**src/rtl/inst_issue_unit.sv**
```systemverilog
// rtl/inst_issue_unit.sv - instruction fetch/issue front end with RAW bubble insertion and drain
module inst_issue_unit #(
    parameter int ISIZE     = 32,
    parameter int AW        = 6,
    parameter int HAZ_DEPTH = 2,
    parameter int DRAIN_CYC = 2
) (
    input  logic             clk,
    input  logic             rst,
    input  logic             load_en,
    input  logic [AW-1:0]    load_addr,
    input  logic [ISIZE-1:0] load_data,
    input  logic             start,
    input  logic [AW:0]      prog_len,
    output logic [ISIZE-1:0] inst,
    output logic             inst_valid,
    output logic [AW:0]      pc,
    output logic             busy,
    output logic             done,
    output logic [15:0]      stall_cnt
);

    localparam int DW = $clog2(DRAIN_CYC + 1) + 1;

    typedef enum logic [1:0] {
        S_IDLE,
        S_RUN,
        S_DRAIN
    } state_t;

    state_t state, state_n;

    logic [ISIZE-1:0] imem [2**AW];
    logic [4:0]       hist [HAZ_DEPTH];
    logic [AW:0]      len, len_n;
    logic [DW-1:0]    drain_cnt, drain_n;

    logic [ISIZE-1:0] inst_n;
    logic             valid_n;
    logic [AW:0]      pc_n, pc_inc;
    logic [15:0]      stall_n;
    logic             done_n;
    logic [4:0]       hist_in;
    logic             clr_hist;

    logic [ISIZE-1:0] cand;
    logic             is_r;
    logic [4:0]       src_rs, src_rt, dest;
    logic             hazard;

    // imem has no reset so a program survives rst and can be re-run
    always_ff @(posedge clk) begin
        if (load_en && state == S_IDLE)
            imem[load_addr] <= load_data;
    end

    assign cand   = imem[pc[AW-1:0]];
    assign is_r   = (cand[31:26] == 6'd0);
    assign src_rs = cand[25:21];
    assign src_rt = cand[20:16];
    assign dest   = is_r ? cand[15:11] : cand[20:16];
    assign pc_inc = pc + (AW+1)'(1);
    assign busy   = (state == S_RUN) || (state == S_DRAIN);

    // I-type rt is a destination, so only R-type compares rt against history
    always_comb begin
        hazard = 1'b0;
        for (int i = 0; i < HAZ_DEPTH; i++) begin
            if (hist[i] != 5'd0 &&
                (hist[i] == src_rs || (is_r && hist[i] == src_rt)))
                hazard = 1'b1;
        end
    end

    always_comb begin
        state_n  = state;
        inst_n   = '0;
        valid_n  = 1'b0;
        pc_n     = pc;
        len_n    = len;
        stall_n  = stall_cnt;
        done_n   = 1'b0;
        drain_n  = drain_cnt;
        hist_in  = 5'd0;
        clr_hist = 1'b0;
        case (state)
            S_IDLE: begin
                if (start) begin
                    len_n    = prog_len;
                    pc_n     = '0;
                    stall_n  = '0;
                    drain_n  = '0;
                    clr_hist = 1'b1;
                    state_n  = (prog_len == '0) ? S_DRAIN : S_RUN;
                end
            end
            S_RUN: begin
                if (hazard) begin
                    if (stall_cnt != 16'hFFFF)
                        stall_n = stall_cnt + 16'd1;
                end else begin
                    inst_n  = cand;
                    valid_n = 1'b1;
                    pc_n    = pc_inc;
                    hist_in = dest;
                    if (pc_inc == len) begin
                        state_n = S_DRAIN;
                        drain_n = '0;
                    end
                end
            end
            S_DRAIN: begin
                // DRAIN_CYC NOP edges, then the edge that raises done
                if (drain_cnt == DW'(DRAIN_CYC)) begin
                    done_n  = 1'b1;
                    state_n = S_IDLE;
                end else begin
                    drain_n = drain_cnt + DW'(1);
                end
            end
            default: state_n = S_IDLE;
        endcase
    end

    always_ff @(posedge clk or posedge rst) begin
        if (rst) begin
            state      <= S_IDLE;
            inst       <= '0;
            inst_valid <= 1'b0;
            pc         <= '0;
            len        <= '0;
            stall_cnt  <= '0;
            done       <= 1'b0;
            drain_cnt  <= '0;
        end else begin
            state      <= state_n;
            inst       <= inst_n;
            inst_valid <= valid_n;
            pc         <= pc_n;
            len        <= len_n;
            stall_cnt  <= stall_n;
            done       <= done_n;
            drain_cnt  <= drain_n;
        end
    end

    always_ff @(posedge clk or posedge rst) begin
        if (rst) begin
            for (int i = 0; i < HAZ_DEPTH; i++)
                hist[i] <= 5'd0;
        end else if (clr_hist) begin
            for (int i = 0; i < HAZ_DEPTH; i++)
                hist[i] <= 5'd0;
        end else begin
            for (int i = HAZ_DEPTH - 1; i > 0; i--)
                hist[i] <= hist[i-1];
            hist[0] <= hist_in;
        end
    end

endmodule

```
**config.mk**
```make
export PLATFORM = ihp-sg13g2
export DESIGN_NAME = inst_issue_unit
export DESIGN_NICKNAME = d
export VERILOG_FILES = /design/src/rtl/inst_issue_unit.sv
export SDC_FILE = /design/constraint.sdc
export NUM_CORES = 2
export LEC_CHECK = 0
export ABC_AREA = 1
export BUFFER_PORTS_ARGS = -buffer_cell sg13g2_buf_2
export CORE_ASPECT_RATIO = 1.2
export CORE_MARGIN = 20
export CORE_UTILIZATION = 30
export CTS_CLUSTER_DIAMETER = 150
export DETAILED_ROUTE_END_ITERATION = 8
export SLEW_MARGIN = 20
export SYNTH_ARGS = -nofsm -noshare
export SYNTH_HDL_FRONTEND = slang
export SYNTH_SLANG_ARGS = --single-unit
```
**constraint.sdc**
```tcl
create_clock -name clk -period 2 [get_ports clk]
set_clock_uncertainty 0.05 [all_clocks]
set_input_delay 0.1 -clock clk [delete_from_list [all_inputs] [get_ports clk]]
set_output_delay 0.1 -clock clk [all_outputs]
set_load 0.05 [all_outputs]
```
==> results.md <==
- The average instance in the mapped netlist occupies 16.3 µm².
- The violation count after the first detailed-route iteration is 6055.
- Among all flip-flop cells after synthesis, the most frequent one is dfrbpq_1.
- Static timing analysis puts the maximum clock frequency at 323 MHz.
- The clock tree root buffer cell is buf_16.
- The number of placement rows is 227.
- The setup slack of the worst register-to-register path is -1.09 ns.
- The combined global-route utilization of all metal layers is 0.0874.
- The pin count of the biggest net entering global routing is 9.
- By startpoint and endpoint, the worst setup path is classified as flip-flop to flip-flop.
- The H-tree depth reported by CTS is 6.
- The cell family with the largest share of critical-path delay is simple AND/OR/NAND/NOR gates.
- The number of design rule violations left after detail routing is 0.
- The placer congestion estimate is 0.479.
- The flow ran to the end, but the final reports show violations.
- The detail route stage leaves a number of antenna-violating nets equal to 0.
- The number of distinct library cells after synthesis is 35.
- The checks that failed: setup timing.
- Setup violations remaining at the end of the flow were counted as 66.
- The final net count is 15.3k.
- For this configuration, the core starts out at a cell density of 0.302.
- The total CTS buffers is 339.
- The worst setup slack after placement is -1.25 ns.
- Headroom to the max-slew limit came out at 0.756.
- The final worst-path setup slack is -1.09 ns.
- In the finished design, the share of the clock period the worst path needs comes to 1.55.
- The slew at the pin closest to its max-slew limit is 0.611 ns.
- Counting instances, the worst hold path has a depth of 3.
- The number of endpoints with negative hold slack in the final report is 0.
- For this run, global-route usage on Metal4 was measured as 0.00319.
- The CTS clock-pin slew for the worst setup and hold paths is 0.03 ns.
- On the worst path, the slowest cell contributes a delay of 0.46 ns.
- For the worst-skew pair, the clock arrives at the later sink with an insertion delay of 0.45 ns.
- Counting I/O delays and the setup requirement, the final critical path takes 3.09 ns.
- The startpoint type of the worst setup path is a flip-flop.
- The leakage dissipation is 25300 nW.
- The number of antenna repair diodes is 0.
- Setup repair after global routing could not meet its margin everywhere.
- For this run, global-route usage on Metal2 was measured as 0.218.
- The max-fanout violation count is 0.
- The number of pins exceeding their max-slew limit in the final report was 0.
- The average wire per standard cell is 31.6 µm.
- TritonCTS built the clock tree.
- In the final timing run, aggregate negative setup slack is -64.80 ns.
- The critical path arrival is 3.36 ns.
- After the flow finishes, the layout carries non-filler instances totaling 15.3k.
- Together, buffers and inverters on the worst path number 9.
- The routed wire length is 485000 µm.
- The worst-case IR drop observed on VDD is 29.1 mV.
- The final global-route overflow total is 0.
- The tap cell count is 0.
- In this run the worst path has a maximum fanout of 8.
- The area growth from synthesis to final layout is 25.3%.
- The power per cell area is 629 nW/µm².
- The count of max-cap constraint violations is 0.
- In the global route stage, Metal3 resource usage came out at 0.136.
- After detailed routing, the number of vias per cell comes to 5.93.
- The post-place instance area is 213000 µm².
- 107 I/O pins were placed.
- The number of storage elements in the synthesis netlist is 2127.
- The cell area after technology mapping is 186000 µm².
- After routing the design area is 233000 µm².
- The quantity of I/O buffers inserted on ports is 106.
- The die covers 685000 µm².
- The number of stages on the worst setup path is 28.
- The initial antenna violation count is 16.
- Data on the critical path is required at its endpoint by 2.27 ns.
- For this run, the number of Yosys warnings is 1.
- The die is 902 µm tall.
- The number of instances in the synthesized netlist is 11.4k.
- The via count of the routed design is 91.0k.
- The slowest stage of the critical path belongs to the cell nand3_1.
- The die is 759 µm wide.
- STA classifies the critical path endpoint as a flip-flop.
- The number of instances in the placed design is 14.9k.
- The tightest min-delay check is of the primary input to flip-flop type.
- The via count of the first global-routing pass is 87.8k.
- The first global-routing pass estimated 696000 µm of wire.
- The share of synthesized area occupied by flip-flops and latches is 0.560.
- For this design, the sink count on the clock tree is 2127.
- The most crowded layer after global routing is Metal2.
- The most numerous cell type found on the critical path is nand2_2.
- The maximum clock path buffer count is 4.
- The worst slack on hold paths is 0.137 ns.
- The wire-length estimate of the detail-placed layout is 373000 µm.
- The pre-antenna-repair detailed-routing pass consisted of 8 iterations.
- The region available for standard cell placement spans 617000 µm².
- Counting cells, the worst reg-to-reg path comes to 28.
- The fraction of layout instances using a drive strength above 1 is 0.0978.
layout by cell type, fill, tap and decap left out, types with 180 or more instances in the layout:
| cell | n |
|---|---|
| a21oi_1 | 432 |
| buf_1 | 1678 |
| buf_16 | 434 |
| buf_2 | 421 |
| buf_4 | 246 |
| buf_8 | 194 |
| dfrbpq_1 | 2125 |
| inv_1 | 180 |
| nand2_1 | 2660 |
| nand2b_1 | 824 |
| nand3_1 | 1275 |
| o21ai_1 | 2133 |
| tiehi | 2048 |
flip-flops by register name (all words and copies together) (netlist names):
signal and count:
imem 2048, inst 32, stall_cnt 16, hist 10, len 7, pc 7, drain_cnt 3, state 2
done 1, inst_valid 1
metal layers:
layer	vias up	wire length (µm)
Metal5	-	235
Metal1	45500	-
Metal2	42500	250000
Metal3	2937	207000
Metal4	36	27700
stage by stage:
stage               utilization  power [mW]
finish                    0.378         147
global route              0.378         152
CTS                       0.377         145
detailed placement        0.346         102
global placement          0.346         102
floorplan                     -        90.4
worst min-delay path: cells and delay by family:
family	cells	cell delay, ns
buf+inv	2	0.30
compound gates	1	0.15
cells by family after synthesis:
logic type / count (synthesis) / share of synthesized area
simple gates: 5163 / 0.225
compound gates: 2744 / 0.137
flops: 2127 / 0.560
buf+inv: 1333 / 0.0748
xor+xnor: 21 / 0.00164
mux: 12 / 0.00117
other cells: 1 / 0.0000390
Yosys cell counts (68+ instances only):
master	count	area, µm²
buf_16	68	3080
a21oi_1	450	4080
dfrbpq_1	2127	104000
buf_8	88	2080
a22oi_1	94	1020
nand2_1	2687	19500
nand3_1	1275	11600
nor2_1	146	1060
nand2_2	82	893
nand2b_1	824	7480
o21ai_1	2133	19400
nor2b_1	76	689
inv_1	181	985
buf_1	868	6300
power breakdown:
group | internal [mW] | switching (mW)
logic | 14.6 | 21.3
registers | 66.1 | 2.09
clock network | 28.5 | 14.0
final cells by class:
| type | count | area, µm² |
|---|---|---|
| Clock inverter | 1 | 5.44 |
| Tie cell | 2048 | 14900 |
| Multi-Input combinational cell | 7940 | 68100 |
| Inverter | 201 | 1210 |
| Sequential cell | 2127 | 104000 |
| Timing Repair Buffer | 2629 | 26800 |
| Fill cell | 38500 | 384000 |
| Clock buffer | 393 | 17800 |
path summary, 6_finish.rpt:
kind,end,start
max,pc[6],pc[0]
min,imem[35][24],load_data[24]
max reg2reg,pc[6],pc[0]
min reg2reg,imem[0][5],imem[0][5]
max in group asynchronous,hist[7],rst
min in group asynchronous,inst[0],rst
timing repair:
item	CTS	global route
pin swaps	22	24
hold buffers	49	0
gates resized for setup	52	89
endpoints found under the hold margin	128	0
setup endpoints to repair	77	303
setup buffers	15	10
Power figures use the tool's default switching activity.
